## src/rtl/boreal_dbg_pkg.sv

```systemverilog
// Shared definitions for the Boreal debug SPI slave: FSM states, command
// field positions, frame length and the default invalid-command word.
package boreal_dbg_pkg;

    typedef enum logic [2:0] {
        StIdle,
        StCmd,
        StIssue,
        StCapture,
        StData,
        StTail
    } state_e;

    // Command byte layout: bit7 = read, bits6:3 must be zero, bits2:0 = addr
    localparam int unsigned CMD_READ_BIT = 7;
    localparam int unsigned CMD_ADDR_MSB = 2;
    localparam int unsigned CMD_BITS     = 8;

    // SCLK cycles in a complete read frame (command byte + 16 data bits)
    localparam int unsigned FRAME_BITS   = 24;

    localparam logic [15:0] BAD_WORD_DEFAULT = 16'hBAD0;

    // A command is a legal read only with the read bit set and reserved bits clear
    function automatic logic cmd_is_valid(input logic [7:0] cmd);
        return cmd[CMD_READ_BIT] && (cmd[CMD_READ_BIT-1:CMD_ADDR_MSB+1] == '0);
    endfunction

endpackage

```

## src/rtl/boreal_sync_edge.sv

```systemverilog
// Multi-flop synchronizer for an asynchronous pin, plus single-cycle rise and
// fall pulses derived from the synchronized value and one history flop.
module boreal_sync_edge #(
    parameter int unsigned SYNC_STAGES = 2,
    parameter logic        RESET_VAL   = 1'b0
) (
    input  logic clk,
    input  logic rst_n,
    input  logic din_i,
    output logic sync_o,
    output logic rise_o,
    output logic fall_o
);

    logic [SYNC_STAGES-1:0] sync_q;
    logic                   hist_q;

    // Shift the raw pin through the synchronizer chain and keep one bit of history
    always_ff @(posedge clk or negedge rst_n) begin
        if (!rst_n) begin
            sync_q <= {SYNC_STAGES{RESET_VAL}};
            hist_q <= RESET_VAL;
        end else begin
            sync_q <= {sync_q[SYNC_STAGES-2:0], din_i};
            hist_q <= sync_q[SYNC_STAGES-1];
        end
    end

    assign sync_o = sync_q[SYNC_STAGES-1];
    assign rise_o = sync_o & ~hist_q;
    assign fall_o = ~sync_o & hist_q;

endmodule

```

## src/rtl/boreal_dbg_spi_slave.sv

```systemverilog
// SPI mode-0 slave debug port. The MCU sends a read command byte, the block
// strobes the status register file once, then shifts the 16-bit result back
// on MISO. Completed valid frames are counted; aborted or invalid frames set
// a sticky error flag. All SPI pins are oversampled by clk.
module boreal_dbg_spi_slave
    import boreal_dbg_pkg::*;
#(
    parameter int unsigned SYNC_STAGES = 2,
    parameter int unsigned CNT_WIDTH   = 16,
    parameter logic [15:0] BAD_WORD    = BAD_WORD_DEFAULT
) (
    input  logic                 clk,
    input  logic                 rst_n,
    input  logic                 spi_sclk,
    input  logic                 spi_cs_n,
    input  logic                 spi_mosi,
    output logic                 spi_miso,
    output logic                 spi_miso_oe,
    output logic [2:0]           reg_addr,
    output logic                 reg_rd_en,
    input  logic [15:0]          reg_rd_data,
    output logic [CNT_WIDTH-1:0] spi_txn_count,
    output logic                 frame_err,
    input  logic                 err_clr
);

    // cs_n must be seen high this many cycles before a falling edge starts a
    // frame; covers the synchronizer's reset-to-1 preload so a frame already
    // in progress when reset releases is ignored until cs_n returns high.
    localparam int unsigned ARM_CYCLES = SYNC_STAGES + 1;

    logic sclk_sync_unused;
    logic sclk_rise;
    logic sclk_fall;
    logic cs_n_sync;
    logic cs_rise;
    logic cs_fall;

    logic [SYNC_STAGES-1:0] mosi_sync_q;
    logic                   mosi_sync;

    logic [2:0]           arm_cnt_q;
    logic                 armed;

    state_e               state_q;
    logic [4:0]           bit_cnt_q;
    logic [7:0]           cmd_q;
    logic [7:0]           cmd_next;
    logic                 cmd_valid;
    logic [15:0]          shift_q;
    logic                 bad_q;
    logic                 miso_q;
    logic                 rd_en_q;
    logic [2:0]           addr_q;
    logic [CNT_WIDTH-1:0] cnt_q;
    logic                 err_q;

    boreal_sync_edge #(
        .SYNC_STAGES (SYNC_STAGES),
        .RESET_VAL   (1'b0)
    ) u_sclk_sync (
        .clk    (clk),
        .rst_n  (rst_n),
        .din_i  (spi_sclk),
        .sync_o (sclk_sync_unused),
        .rise_o (sclk_rise),
        .fall_o (sclk_fall)
    );

    boreal_sync_edge #(
        .SYNC_STAGES (SYNC_STAGES),
        .RESET_VAL   (1'b1)
    ) u_cs_sync (
        .clk    (clk),
        .rst_n  (rst_n),
        .din_i  (spi_cs_n),
        .sync_o (cs_n_sync),
        .rise_o (cs_rise),
        .fall_o (cs_fall)
    );

    // MOSI only needs the plain synchronizer; it stays aligned with synced SCLK
    always_ff @(posedge clk or negedge rst_n) begin
        if (!rst_n) begin
            mosi_sync_q <= '0;
        end else begin
            mosi_sync_q <= {mosi_sync_q[SYNC_STAGES-2:0], spi_mosi};
        end
    end

    assign mosi_sync = mosi_sync_q[SYNC_STAGES-1];

    // Count consecutive cycles of synced cs_n high, saturating at ARM_CYCLES
    always_ff @(posedge clk or negedge rst_n) begin
        if (!rst_n) begin
            arm_cnt_q <= '0;
        end else if (!cs_n_sync) begin
            arm_cnt_q <= '0;
        end else if (arm_cnt_q != 3'(ARM_CYCLES)) begin
            arm_cnt_q <= arm_cnt_q + 3'd1;
        end
    end

    assign armed     = (arm_cnt_q == 3'(ARM_CYCLES));
    assign cmd_next  = {cmd_q[6:0], mosi_sync};
    assign cmd_valid = cmd_is_valid(cmd_next);

    // Frame FSM; all outputs registered. The read strobe is raised on entry to
    // StIssue so the registered read data is valid during StCapture.
    always_ff @(posedge clk or negedge rst_n) begin
        if (!rst_n) begin
            state_q   <= StIdle;
            bit_cnt_q <= '0;
            cmd_q     <= '0;
            shift_q   <= '0;
            bad_q     <= 1'b0;
            miso_q    <= 1'b0;
            rd_en_q   <= 1'b0;
            addr_q    <= '0;
            cnt_q     <= '0;
            err_q     <= 1'b0;
        end else begin
            rd_en_q <= 1'b0;
            // A new error assigned below overrides this clear
            if (err_clr) begin
                err_q <= 1'b0;
            end

            if (state_q != StIdle && cs_rise) begin
                if (state_q == StTail && !bad_q) begin
                    cnt_q <= cnt_q + CNT_WIDTH'(1);
                end else begin
                    err_q <= 1'b1;
                end
                miso_q  <= 1'b0;
                state_q <= StIdle;
            end else begin
                unique case (state_q)
                    StIdle: begin
                        miso_q <= 1'b0;
                        if (cs_fall && armed) begin
                            bit_cnt_q <= '0;
                            cmd_q     <= '0;
                            bad_q     <= 1'b0;
                            state_q   <= StCmd;
                        end
                    end
                    StCmd: begin
                        if (sclk_rise) begin
                            cmd_q     <= cmd_next;
                            bit_cnt_q <= bit_cnt_q + 5'd1;
                            if (bit_cnt_q == 5'(CMD_BITS - 1)) begin
                                bad_q   <= ~cmd_valid;
                                state_q <= StIssue;
                                if (cmd_valid) begin
                                    rd_en_q <= 1'b1;
                                    addr_q  <= cmd_next[CMD_ADDR_MSB:0];
                                end
                            end
                        end
                    end
                    StIssue: begin
                        state_q <= StCapture;
                    end
                    StCapture: begin
                        shift_q <= bad_q ? BAD_WORD : reg_rd_data;
                        state_q <= StData;
                    end
                    StData: begin
                        if (sclk_fall) begin
                            miso_q  <= shift_q[15];
                            shift_q <= {shift_q[14:0], 1'b0};
                        end
                        if (sclk_rise) begin
                            bit_cnt_q <= bit_cnt_q + 5'd1;
                            if (bit_cnt_q == 5'(FRAME_BITS - 1)) begin
                                miso_q  <= 1'b0;
                                state_q <= StTail;
                            end
                        end
                    end
                    StTail: begin
                        miso_q <= 1'b0;
                    end
                    default: begin
                        state_q <= StIdle;
                    end
                endcase
            end
        end
    end

    assign spi_miso      = miso_q;
    assign spi_miso_oe   = ~cs_n_sync;
    assign reg_addr      = addr_q;
    assign reg_rd_en     = rd_en_q;
    assign spi_txn_count = cnt_q;
    assign frame_err     = err_q;

endmodule

```

## config.mk

```make
export PLATFORM = asap7
export DESIGN_NAME = boreal_dbg_spi_slave
export DESIGN_NICKNAME = d
export VERILOG_FILES = /design/src/rtl/boreal_dbg_pkg.sv /design/src/rtl/boreal_sync_edge.sv /design/src/rtl/boreal_dbg_spi_slave.sv
export SDC_FILE = /design/constraint.sdc
export NUM_CORES = 1
export LEC_CHECK = 0
export BUFFER_PORTS_ARGS = -buffer_cell BUFx2_ASAP7_75t_R
export CAP_MARGIN = 20
export CORE_AREA = 1 1 12.2 12.4
export CORNER = WC
export CTS_BUF_LIST = BUFx16f_ASAP7_75t_R
export DETAILED_ROUTE_END_ITERATION = 8
export DIE_AREA = 0 0 13.2 13.4
export PLACE_DENSITY_LB_ADDON = 0.15
export SYNTH_ARGS = -nofsm -noshare
export SYNTH_HDL_FRONTEND = slang
export SYNTH_SLANG_ARGS = --single-unit
export TNS_END_PERCENT = 50
```

## constraint.sdc

```tcl
# times in ps, capacitances in fF
create_clock -name clk -period 613 [get_ports clk]
set_input_delay 61.3 -clock clk [delete_from_list [all_inputs] [get_ports clk]]
set_output_delay 61.3 -clock clk [all_outputs]
set_load 1 [all_outputs]
```

== Word level (Yosys, flattened, before mapping) ==
Cells that the tools add are included.
W data, S select, Z words.
Cells by class
  mux-type cells: 35
  equality and inequality tests: 21
  add/sub/neg operators: 3
  bitwise gates (word level): 10
  reductions and logical operators: 21
Operator list (count)
  $mux W16: 2
  $pmux W16 S2: 1
  $mux W3: 8
  $pmux W3 S6: 1
  $add A16 B1 Y16 const B: 1
  $mux W1: 15
  $ne A3 B3 Y1 const B: 5
  $mux W7: 2
  $pmux W7 S2: 1
  $ne A2 B2 Y1 const B: 6
  $mux W5: 2
  $pmux W5 S2: 1
  $reduce_and A5 Y1: 2
  $eq A3 B2 Y1 const B: 3
  $reduce_and A4 Y1: 2
  $eq A3 B3 Y1 const B: 2
  $not A1 Y1: 6
  $reduce_and A6 Y1: 1
  $reduce_bool A2 Y1: 3
  $reduce_bool A3 Y1: 2
  $add A5 B1 Y5 const B: 1
  $eq A5 B3 Y1 const B: 1
  $eq A5 B5 Y1 const B: 1
  $and A1 B1 Y1: 4
  12 further kinds: 17
Word-level totals
  input port bits: 22
  logic and storage cells: 106
  output and inout port bits: 23
  register bits: 65

== Depth between registers and ports, before layout ==
Gate-level depths: netlist of run 1.
  word-level depth: 7
  depth in mapped cells: 7
  mapped depth without buffers: 5

== Modules after synthesis ==
Synthesis of run 1 repeated with hierarchy kept, for this count alone.
Unflattened totals
  cell total of the unflattened synthesis: 335
  area, all modules: 49.485 um^2
Modules (own cells, without submodules)
  boreal_dbg_spi_slave: cells each 319, instances 1, seq. area each 22.366 um^2, area each 46.394 um^2
  boreal_sync_edge: cells each 8, instances 2, seq. area each 1.137 um^2, area each 1.545 um^2

== Least setup slack after synthesis of run 1 ==
OpenSTA, ideal clock, no wires.
  kind: reg2reg
  start point: register cnt_q[2], in the netlist spi_txn_count[2]
  end point: register cnt_q[14], in the netlist spi_txn_count[14]
  clock period less this slack: 489.9 ps
  path slack: 123.1 ps
  required time: 575.6 ps
  cell stages (with the launch flop): 7
  arrival: 452.5 ps
  path buffers: 1
  setup time: 37.4 ps
  cells stage by stage: DFFASRHQNx1 OR5x1 OR2x2 OR5x1 BUFx6f OR5x1 XNOR2x1
Between the ends
  word-level cells in the longest chain between the ends: 1
Ends and longest elaborated chain
  start, declared: RTL line boreal_dbg_spi_slave.sv:55  | logic [CNT_WIDTH-1:0] cnt_q;
  start signal, assigned: RTL line boreal_dbg_spi_slave.sv:131  | cnt_q <= cnt_q + CNT_WIDTH'(1);
  $add A16 B1 Y16: RTL line boreal_dbg_spi_slave.sv:131
No other way between the ends.
A chain may end at the register's enable or synchronous reset.

== Worst setup path after layout of run 1 ==
Same ends and word-level chain as after synthesis.

==> qor.csv, run 1 <==
stage;metric;value;unit
run_status;status;complete, no violations;
critical_path;criticalPathCategory;reg2reg;
critical_path;critical-path-top-cell-by-count;OR5x1_ASAP7_75t_R;
route;post-route-drc-count;0;
yosys;netlist-cell-type-count;34;
yosys;ys_warn_count;1;
global_routing;gr-usage-all-layers;6.35;%
placed_design;place_congestion;0.551;
clocking;cts.sink_count;65;
finish;drive_gt1_share;27.6;%
die;start_util;39.9;%
clocking;clockRootBuffer;BUFx16f_ASAP7_75t_R;
clocking;clk_pin_slew;14;ps
sta;final_hold_viol_count;0;
route;postRouteWirelength;861;um
hold_path;min-delay-path-class;in2reg;
sta;period_share;84.0;%
die;design.die.area;177;sq um
sta;max_freq;1.94;GHz
route;via_count;3267;
global_routing;global_route_wire_length_before_repair;1.47;mm
critical_path;crit_path_buffers_inverters;0;
critical_path;path_cells;OR5x1 -> OR2x2 -> OR5x1 -> OR5x1 -> XNOR2x1;
route;dr.first_iter.drc_count;76;
route;via_per_inst;6.15;
sta;grt_setup_unrepaired;false;
die;dieWidth;13.2;um
power_and_ir_drop;total_power;0.000243;W
die;die_height;13.4;um
sta;slew-limit-headroom;28.0;%
finish;multi_input_comb_area;20.8;sq um
yosys;yosys.area.top_type;DFFASRHQNx1_ASAP7_75t_R;
yosys;sequential_area_share_after_synthesis;50.1;%
finish;num-nets-final;466;
clocking;resize_count_post_cts;0;
critical_path;cp.arrival;544;ps
flow_run;drv_cap;0;
yosys;netlist_area;49.1;sq um
critical_path;startpoint_type;flip-flop;
clocking;clockBufferDepth;2;
critical_path;cp.required;643;ps
clocking;clock_latency;65;ps
finish;final_design_area_no_fill;60.1;sq um
global_routing;globalRouteOverflowTotal;0;
yosys;synth_largest_type_area_fraction;50.1;%
critical_path;worst_path_dominant_cell_family;simple AND/OR/NAND/NOR gates;
sta;setup_ws;98.4;ps
sta;setup_viol;0;
placed_design;detailedPlace.worstSlack;103;ps
clocking;clock_tree.htree_level_count;3;
die;core_region_area;123;sq um
die;row_count;41;
power_and_ir_drop;power.density_cell_area;4040;nW/um^2
global_routing;grt_start_max_net_pins;49;
placed_design;dpl.hpwl;623;um
sta;timing.setup.tns;0;ps
global_routing;grt_pass1_vias;3221;
placed_design;place.port_buffers;44;
sta;fin_worst_hold_slack;24.9;ps
yosys;register_bit_total_from_synthesis;65;
route;detail_route.wl_per_cell;1.62;um
critical_path;timing.critical_path.slowest_stage_cell;DFFASRHQNx1_ASAP7_75t_R;
yosys;synth_cells;332;
power_and_ir_drop;leakage;663;nW
finish;n_antenna_cell;0;
finish;register_area;24.6;sq um
finish;fillCellCount;675;
clocking;postCtsSetupRepairBufs;0;
sta;fin_crit;515;ps
clocking;postCtsHoldBufs;3;
power_and_ir_drop;power.ir.vdd_worst;2.14;mV
sta;worst_pin_slew;230;ps
yosys;syn-mean-instance-area;0.148;sq um
die;i_o_pin_cnt;45;
sta;fin_skew;4.83;ps
sta;drv_slew;0;
critical_path;cp_max_fo;7;
critical_path;cp_slowest_stage_delay;117;ps
placed_design;placed_cell_area;56.7;sq um
finish;area_growth;22.4;%
critical_path;critPathCaptureType;flip-flop;
yosys;synth_area_leaders;DFFASRHQNx1_ASAP7_75t_R, INVx1_ASAP7_75t_R, OR3x1_ASAP7_75t_R;
clocking;numCtsBuffers;9;
route;drtPass1Iterations;4;
route;post_route_antenna_net_violation_count;0;
clocking;tritoncts;built;
[report_power, final]
group | leakage (nW) | switching, W | total [W] | internal (W)
combinational | 465 | 0.0000224 | 0.0000404 | 0.0000175
sequential | 130 | 0.00000852 | 0.0000805 | 0.0000718
clock | 67.9 | 0.0000417 | 0.000122 | 0.0000805
[per-layer routing]
layer	wire (um)	part of all wire [%]	up-vias	track usage, %
M7	0	0	-	0
M6	0	0	0	0
M5	40	4.6	0	2.98
M4	54	6.3	39	2.18
M3	409	48	128	12.1
M2	356	41	1830	14.2
M1	-	-	1270	-
[path summary, 6_finish.rpt]
check                                             start                             to  slack, ps  cells past startpoint
setup / recovery           spi_txn_count[2]$_DFFE_PN0P_  spi_txn_count[14]$_DFFE_PN0P_         98                      5
hold / removal                                 spi_mosi       mosi_sync_q[0]$_DFF_PN0_         25                      2
setup reg to reg           spi_txn_count[2]$_DFFE_PN0P_  spi_txn_count[14]$_DFFE_PN0P_         98                      5
hold reg to reg                mosi_sync_q[0]$_DFF_PN0_       mosi_sync_q[1]$_DFF_PN0_         68                      1
max in group asynchronous                         rst_n         shift_q[6]$_DFFE_PN0P_        401                      2
min in group asynchronous                         rst_n  spi_txn_count[13]$_DFFE_PN0P_         39                      1
[cell usage after synthesis]
library cell and instances:
AND3x1_ASAP7_75t_R 17, OR3x1_ASAP7_75t_R 25, AO22x1_ASAP7_75t_R 1, AND2x2_ASAP7_75t_R 16, AO21x1_ASAP7_75t_R 17, BUFx2_ASAP7_75t_R 15, INVx2_ASAP7_75t_R 1, OAI21x1_ASAP7_75t_R 17
OA21x2_ASAP7_75t_R 14, OR2x2_ASAP7_75t_R 3, AND5x1_ASAP7_75t_R 1, NAND3x1_ASAP7_75t_R 1, XNOR2x2_ASAP7_75t_R 10, OAI22x1_ASAP7_75t_R 1, NOR2x1_ASAP7_75t_R 6, AOI211x1_ASAP7_75t_R 4
DFFASRHQNx1_ASAP7_75t_R 65, OR2x4_ASAP7_75t_R 1, AOI21x1_ASAP7_75t_R 13, INVx1_ASAP7_75t_R 51, OA211x2_ASAP7_75t_R 6, OA31x2_ASAP7_75t_R 1, TIEHIx1_ASAP7_75t_R 1, NAND2x1_ASAP7_75t_R 19
AO32x1_ASAP7_75t_R 2, OR5x1_ASAP7_75t_R 5, BUFx6f_ASAP7_75t_R 1, AND4x1_ASAP7_75t_R 6, OR4x1_ASAP7_75t_R 1, AOI22x1_ASAP7_75t_R 3, OR5x2_ASAP7_75t_R 2, OR4x2_ASAP7_75t_R 3
BUFx8_ASAP7_75t_R 1, XNOR2x1_ASAP7_75t_R 2
[cells in the final DEF, fill, tap and decap left out, drive strengths merged, types with 2 or more instances in the layout]
| master | count |
|---|---|
| OR2 | 4 |
| OAI21 | 17 |
| NAND2 | 19 |
| AOI211 | 4 |
| OR3 | 25 |
| AND3 | 17 |
| AND4 | 6 |
| OA21 | 14 |
| NOR2 | 6 |
| AO32 | 2 |
| OR4 | 4 |
| AOI21 | 13 |
| XNOR2 | 12 |
| DFFASRHQN | 65 |
| AOI22 | 3 |
| AND2 | 16 |
| TIEHI | 65 |
| BUF | 63 |
| AO21 | 17 |
| OA211 | 6 |
| OR5 | 7 |
| INV | 59 |
[logic make-up (layout without fill, tap and decap cells)]
| family | count (synthesis) | count (layout) | share of synthesized area, % |
|---|---|---|---|
| other cells | 1 | 65 | 0.0890 |
| compound gates | 79 | 79 | 18.3 |
| xor+xnor | 12 | 12 | 3.98 |
| simple gates | 106 | 106 | 20.0 |
| buf+inv | 69 | 122 | 7.53 |
| flops | 65 | 65 | 50.1 |
[metrics by stage]
stage | utilization, % | std cells
CTS | 48.8 | 531
detailed placement | 46.0 | 512
global placement | 46.0 | 512
floorplan | - | 396
finish | 48.8 | 531
global route | 48.8 | 531
[state kept, by name, summed over array words and instances (netlist names), 3 cells and up]
signal and cells:
cmd_q 7, spi_txn_count 16, reg_addr 3, arm_cnt_q 3, state_q 3, bit_cnt_q 5, shift_q 16
[final cells by class]
class	count	share of cell area [%]
inverter	52	3.81
tie	65	4.73
clock buffer	9	4.80
tap	82	3.98
timing repair buffer	54	6.57
sequential	65	41.0
multi-input combinational	197	34.5
clock inverter	7	0.630
[worst register-to-register path: cells and delay by family (launching register included)]
family	cells	stage delay, ps
XOR/XNOR	1	21
flip-flops	1	117
AND/OR/NAND/NOR	4	343
(Power assumes the default switching activity.)
==> run 2: changes to the inputs <==
- ABC_AREA: unset -> 1
- CORE_AREA: 1 1 12.2 12.4 -> 1 1 12.7 12.9
- DIE_AREA: 0 0 13.2 13.4 -> 0 0 13.7 13.9
- clock period: 613 -> 505 ps (I/O delays scaled with it)
==> qor.csv, run 2 <==
stage;metric;value;unit;change
sta;worst_pin_slew;216;ps;-14.2 ps
finish;layout_common_cells;INVx1_ASAP7_75t_R, DFFASRHQNx1_ASAP7_75t_R, TIEHIx1_ASAP7_75t_R, BUFx2_ASAP7_75t_R, NAND2x1_ASAP7_75t_R;;
clocking;numCtsBuffers;9;;unchanged
critical_path;cp_max_fo;9;;+2
finish;num-nets-final;515;;+11%
clocking;clockBufferDepth;2;;unchanged
route;via_per_inst;5.87;;-4.6%
route;via_count;3429;;+5.0%
clocking;cts.sink_count;65;;unchanged
route;drtPass1Iterations;2;;-2
finish;drive_gt1_share;24.9;%;-2.7 points
yosys;netlist-cell-type-count;33;;-2.9%
sta;drv_slew;0;;unchanged
yosys;yosys.cell_count.top_type;INVx1_ASAP7_75t_R;;
sta;period_share;93.2;%;+9.3 points
critical_path;critPathCaptureType;flip-flop;;
clocking;clockRootBuffer;BUFx16f_ASAP7_75t_R;;
finish;area_growth;21.5;%;
critical_path;critical-path-top-cell-by-count;NAND2x2_ASAP7_75t_R;;
clocking;postCtsSetupRepairBufs;0;;unchanged
yosys;synth_cells;374;;+13%
critical_path;criticalPathCategory;reg2reg;;
run_status;status;complete, no violations;;
critical_path;timing.critical_path.slowest_stage_cell;DFFASRHQNx1_ASAP7_75t_R;;
placed_design;place.port_buffers;44;;unchanged
die;core_region_area;135;sq um;+10%
critical_path;cp.required;536;ps;-107 ps
route;post_route_antenna_net_violation_count;0;;unchanged
yosys;ys_dominant_reg_cell;DFFASRHQNx1_ASAP7_75t_R;;
sta;timing.setup.tns;0;ps;unchanged
sta;slew-limit-headroom;32.5;%;+4.4 points
global_routing;global_route_wire_length_before_repair;1.51;mm;+2.8%
yosys;sequential_area_share_after_synthesis;46.2;%;-3.9 points
yosys;syn-mean-instance-area;0.143;sq um;-3.6%
sta;fin_crit;471;ps;-43.8 ps
route;postRouteWirelength;903;um;+4.9%
sta;final_hold_viol_count;0;;unchanged
global_routing;grt_pass1_vias;3268;;+1.5%
sta;fin_worst_hold_slack;14.0;ps;-10.9 ps
yosys;yosys.area.top_type;DFFASRHQNx1_ASAP7_75t_R;;
yosys;ys_warn_count;1;;unchanged
placed_design;place_congestion;0.560;;+1.7%
yosys;async_flop_share;100;%;unchanged
clocking;tritoncts;built;;
hold_path;worstHoldPathCells;2;;unchanged
die;design.die.area;190;sq um;+7.7%
power_and_ir_drop;power.ir.vdd_worst;2.70;mV;+26%
die;dieWidth;13.7;um;+3.8%
die;row_count;43;;+4.9%
critical_path;cp_slowest_stage_delay;119;ps;+2 ps
yosys;synth_largest_type_area_fraction;46.2;%;-3.9 points
critical_path;path_cells;AND2x4 -> AOI21x1 -> NAND2x2 -> INVx4 -> NAND2x2 -> NOR2x1 -> XOR2x2;;
power_and_ir_drop;power.density_cell_area;7660;nW/um^2;+90%
route;post-route-drc-count;0;;unchanged
yosys;synth_area_leaders;DFFASRHQNx1_ASAP7_75t_R, OAI21x1_ASAP7_75t_R, NAND2x1_ASAP7_75t_R;;
clocking;postCtsHoldBufs;4;;+1
die;start_util;39.4;%;-0.52 points
clocking;clock_tree.htree_level_count;3;;unchanged
sta;fin_skew;4.77;ps;-0.0570 ps
die;die_height;13.9;um;+3.7%
yosys;register_bit_total_from_synthesis;65;;unchanged
die;i_o_pin_cnt;45;;unchanged
global_routing;globalRouteOverflowTotal;0;;unchanged
finish;n_antenna_cell;0;;unchanged
yosys;netlist_area;53.3;sq um;+8.5%
global_routing;grt_start_max_net_pins;45;;-8.2%
power_and_ir_drop;leakage;638;nW;-3.9%
route;dr.first_iter.drc_count;62;;-18%
flow_run;drv_cap;0;;unchanged
clocking;clock_latency;65;ps;about the same
critical_path;cp.arrival;502;ps;-43 ps
hold_path;min-delay-path-class;in2reg;;
placed_design;dpl.hpwl;688;um;+10%
route;detail_route.wl_per_cell;1.55;um;-4.6%
sta;max_freq;2.12;GHz;+9.3%
sta;grt_setup_unrepaired;false;;
critical_path;startpoint_type;flip-flop;;
sta;setup_viol;0;;unchanged
global_routing;gr-usage-all-layers;6.20;%;-0.15 points
yosys;ys_top_cells_by_count;INVx1_ASAP7_75t_R, DFFASRHQNx1_ASAP7_75t_R, NAND2x1_ASAP7_75t_R, NOR2x1_ASAP7_75t_R, OAI21x1_ASAP7_75t_R;;
critical_path;r2r.worst_path.cells;7;;+2
clocking;resize_count_post_cts;0;;unchanged
clocking;clk_pin_slew;14;ps;about the same
finish;layout_commonest_cell;INVx1_ASAP7_75t_R;;
==> run 2: cell count changes in the layout (fill, tap and decap cells not counted), sizes merged, moves of 7 or more <==
cell	previous run	this run
NOR2	6	36
INV	59	84
NAND2	19	41
OR3	25	6
OAI21	17	30
XNOR2	12	0
XOR2	0	12
AND3	17	7
AOI22	3	10
OR5	7	0
==> run 2: critical path, delay by kind of cell (launching register included) <==
kind / cells / cell delay (ps)
AND/OR/NAND/NOR: 4 / 180
flip-flops: 1 / 119
XOR/XNOR: 1 / 52
AO/OA/AOI/OAI: 1 / 48
buffers and inverters: 1 / 34
==> run 2: area by class of cell <==
class	count	area, sq um
sequential	65	24.6
tie	65	2.84
clock buffer	9	2.89
fill	712	70.6
timing repair buffer	55	4.13
clock inverter	7	0.394
tap	86	2.51
inverter	77	3.50
multi-input combinational	220	23.9
==> run 2: path summary, 6_finish.rpt <==
| check | slack (ps) | end | from |
|---|---|---|---|
| max in group asynchronous | 326 | bit_cnt_q[0]$_DFFE_PN0P_ | rst_n |
| hold reg to reg | 67 | u_cs_sync.sync_q[1]$_DFF_PN1_ | u_cs_sync.sync_q[0]$_DFF_PN1_ |
| min in group asynchronous | 26 | cmd_q[5]$_DFFE_PN0P_ | rst_n |
| hold / removal | 14 | u_cs_sync.sync_q[0]$_DFF_PN1_ | spi_cs_n |
| setup / recovery | 34 | spi_txn_count[3]$_DFFE_PN0P_ | state_q[1]$_DFFE_PN0P_ |
| setup reg to reg | 34 | spi_txn_count[3]$_DFFE_PN0P_ | state_q[1]$_DFFE_PN0P_ |
==> run 2: routing by layer <==
layer	up-vias	wire length, um	part of all wire, %	track usage, %
M1	1349	-	-	-
M6	0	0	0	0
M7	-	0	0	0
M2	1915	375	42	13.5
M5	0	38	4.2	2.89
M3	124	433	48	12.0
M4	41	56	6.2	2.17
==> run 2: stage by stage <==
stage / power [W] / setup WS, ps / utilization [%] / instances / instance area (sq um)
after floorplan: 0.000334 / 72.2 / - / 438 / 56.1
after global placement: 0.000348 / 44.6 / 45.2 / 564 / 61.3
after detailed placement: 0.000349 / 39.2 / 45.2 / 564 / 61.3
after CTS: 0.000502 / 32.8 / 47.9 / 584 / 64.8
after global routing: 0.000519 / 15.0 / 47.9 / 584 / 64.8
final: 0.000497 / 34.2 / 47.9 / 584 / 64.8
==> run 2: power by group <==
part | total (W) | internal, W | leakage [nW] | switching, W
Clock | 0.000150 | 0.0000979 | 68.2 | 0.0000522
Sequential | 0.000144 | 0.000126 | 135 | 0.0000174
Combinational | 0.000203 | 0.0000788 | 434 | 0.000124
Total | 0.000497 | 0.000303 | 638 | 0.000193
==> run 2: cells by family (layout without fill, tap and decap cells) <==
kind of cell | Yosys count | count (layout) | synth area share, %
AND/OR/NAND/NOR | 116 | 116 | 21.8
AO/OA/AOI/OAI | 92 | 92 | 19.5
buffers and inverters | 88 | 148 | 8.85
flip-flops | 65 | 65 | 46.2
XOR/XNOR | 12 | 12 | 3.61
other | 1 | 65 | 0.0820
==> run 3: changes to the inputs <==
==> constraint.sdc (replaced) <==
# times in ps, capacitances in fF
create_clock -name clk -period 505 [get_ports clk]
set_input_delay 101 -clock clk [delete_from_list [all_inputs] [get_ports clk]]
set_output_delay 101 -clock clk [all_outputs]
set_load 1 [all_outputs]
==> qor.csv, run 3 (synthesized netlist as in run 2, its figures left out) <==
stage;metric;value;unit;change
finish;num-nets-final;511;;-0.78%
die;core_region_area;135;sq um;unchanged
finish;fillCellCount;717;;+0.70%
sta;setup_viol;0;;unchanged
finish;area_growth;20.9;%;
route;postRouteWirelength;905;um;+0.22%
die;i_o_pin_cnt;45;;unchanged
global_routing;grt_pass1_vias;3333;;+2.0%
clocking;tritoncts;built;;
global_routing;gr-max-usage-layer;M2;;
critical_path;cp.arrival;489;ps;-12 ps
die;design.die.area;190;sq um;unchanged
power_and_ir_drop;leakage;633;nW;-0.66%
sta;grt_setup_unrepaired;false;;
clocking;postCtsHoldBufs;0;;-4
placed_design;dpl.hpwl;693;um;+0.71%
route;post-route-drc-count;0;;unchanged
sta;timing.setup.tns;0;ps;unchanged
global_routing;global_route.usage.m3;12.1;%;+0.13 points
finish;layout_commonest_cell;INVx1_ASAP7_75t_R;;
critical_path;criticalPathCategory;reg2reg;;
finish;layout_common_cells;INVx1_ASAP7_75t_R, DFFASRHQNx1_ASAP7_75t_R, TIEHIx1_ASAP7_75t_R, BUFx2_ASAP7_75t_R, NAND2x1_ASAP7_75t_R;;
clocking;postCtsSetupRepairBufs;0;;unchanged
power_and_ir_drop;total_power;0.000495;W;-0.43%
clocking;clock_latency;65;ps;about the same
power_and_ir_drop;power.density_cell_area;7670;nW/um^2;about the same
global_routing;global_route_wire_length_before_repair;1.52;mm;+0.46%
finish;drive_gt1_share;24.3;%;-0.56 points
route;post_route_antenna_net_violation_count;0;;unchanged
placed_design;place_congestion;0.527;;-5.9%
route;via_count;3429;;unchanged
global_routing;groute.layer.m2.usage;13.3;%;-0.23 points
clocking;clk_pin_slew;14;ps;about the same
sta;fin_worst_hold_slack;38.0;ps;+24.0 ps
clocking;cts.sink_count;65;;unchanged
finish;n_antenna_cell;0;;unchanged
sta;fin_skew;4.37;ps;-0.404 ps
global_routing;globalRouteOverflowTotal;0;;unchanged
sta;worst_pin_slew;195;ps;-20.7 ps
critical_path;critPathCaptureType;flip-flop;;
clocking;clockRootBuffer;BUFx16f_ASAP7_75t_R;;
power_and_ir_drop;power.ir.vdd_worst;2.77;mV;+2.4%
critical_path;cp_max_fo;6;;-3
sta;setup_ws;47.7;ps;+13.5 ps
route;detail_route.wl_per_cell;1.56;um;+1.1%
clocking;resize_count_post_cts;0;;unchanged
placed_design;detailedPlace.worstSlack;49.8;ps;+10.7 ps
critical_path;startpoint_type;flip-flop;;
sta;period_share;90.6;%;-2.7 points
die;start_util;39.4;%;unchanged
global_routing;grtUsagem4;2.38;%;+0.21 points
die;dieWidth;13.7;um;unchanged
critical_path;cp.required;537;ps;about the same
run_status;status;complete, no violations;;
global_routing;grt_start_max_net_pins;39;;-13%
placed_design;place.port_buffers;44;;unchanged
clocking;numCtsBuffers;9;;unchanged
clocking;clock_tree.htree_level_count;3;;unchanged
sta;final_hold_viol_count;0;;unchanged
sta;slew-limit-headroom;38.9;%;+6.5 points
global_routing;gr-usage-all-layers;6.14;%;-0.063 points
flow_run;drv_cap;0;;unchanged
clocking;clockBufferDepth;2;;unchanged
route;dr.first_iter.drc_count;72;;+16%
die;row_count;43;;unchanged
sta;drv_slew;0;;unchanged
finish;final_core_area_utilization;47.6;%;-0.25 points
sta;max_freq;2.19;GHz;+2.9%
route;drtPass1Iterations;3;;+1
hold_path;min-delay-path-class;in2reg;;
sta;fin_crit;457;ps;-13.5 ps
die;die_height;13.9;um;unchanged
route;via_per_inst;5.92;;+0.86%
[run 3: cell types whose count changed in the layout (fill, tap and decap cells not counted), sizes merged]
cell | before | now
BUF | 64 | 60
INV | 84 | 83
[run 3: critical path: stages (launching register included)]
cell and delay (ps):
DFFASRHQNx1_ASAP7_75t_R 124, NAND2x1_ASAP7_75t_R 64, NOR3x1_ASAP7_75t_R 59, NAND2x2_ASAP7_75t_R 51, INVx4_ASAP7_75t_R 29, NAND2x2_ASAP7_75t_R 25
NOR2x1_ASAP7_75t_R 20, XOR2x2_ASAP7_75t_R 51
[run 3: through the flow]
step | instances | cell area (sq um)
2_1_floorplan | 438 | 56.1
4_1_cts | 579 | 64.5
6_report | 579 | 64.5
5_1_grt | 579 | 64.5
3_3_place_gp | 564 | 61.3
3_5_place_dp | 564 | 61.3
[run 3: path summary, 6_finish.rpt]
| check | cells after the start | endpoint | slack [ps] | from |
|---|---|---|---|---|
| worst max register to register | 7 | spi_txn_count[3]$_DFFE_PN0P_ | 48 | state_q[1]$_DFFE_PN0P_ |
| worst min register to register | 1 | u_cs_sync.sync_q[1]$_DFF_PN1_ | 66 | u_cs_sync.sync_q[0]$_DFF_PN1_ |
| max in group asynchronous | 2 | spi_txn_count[8]$_DFFE_PN0P_ | 307 | rst_n |
| min in group asynchronous | 1 | cmd_q[4]$_DFFE_PN0P_ | 70 | rst_n |
| worst max-delay path | 7 | spi_txn_count[3]$_DFFE_PN0P_ | 48 | state_q[1]$_DFFE_PN0P_ |
| worst min-delay path | 1 | u_cs_sync.sync_q[0]$_DFF_PN1_ | 38 | spi_cs_n |
[run 3: area by class of cell]
cell class	instances	area (sq um)	share of cell area [%]
sequential	65	24.6	38.2
tap	86	2.51	3.89
inverter	77	3.50	5.42
clock inverter	6	0.335	0.520
clock buffer	9	2.89	4.48
multi-input combinational	220	23.9	37.1
tie	65	2.84	4.41
timing repair buffer	51	3.85	5.97
[run 3: where the power goes]
part	internal [W]	switching (W)
clock network	0.0000973	0.0000510
registers	0.000126	0.0000174
logic	0.0000776	0.000125
[run 3: routing by layer]
layer | vias to the layer above | wire (um)
M2 | 1926 | 365
M3 | 122 | 446
M1 | 1340 | -
M6 | 0 | 0
M5 | 0 | 36
M4 | 41 | 57
M7 | - | 0
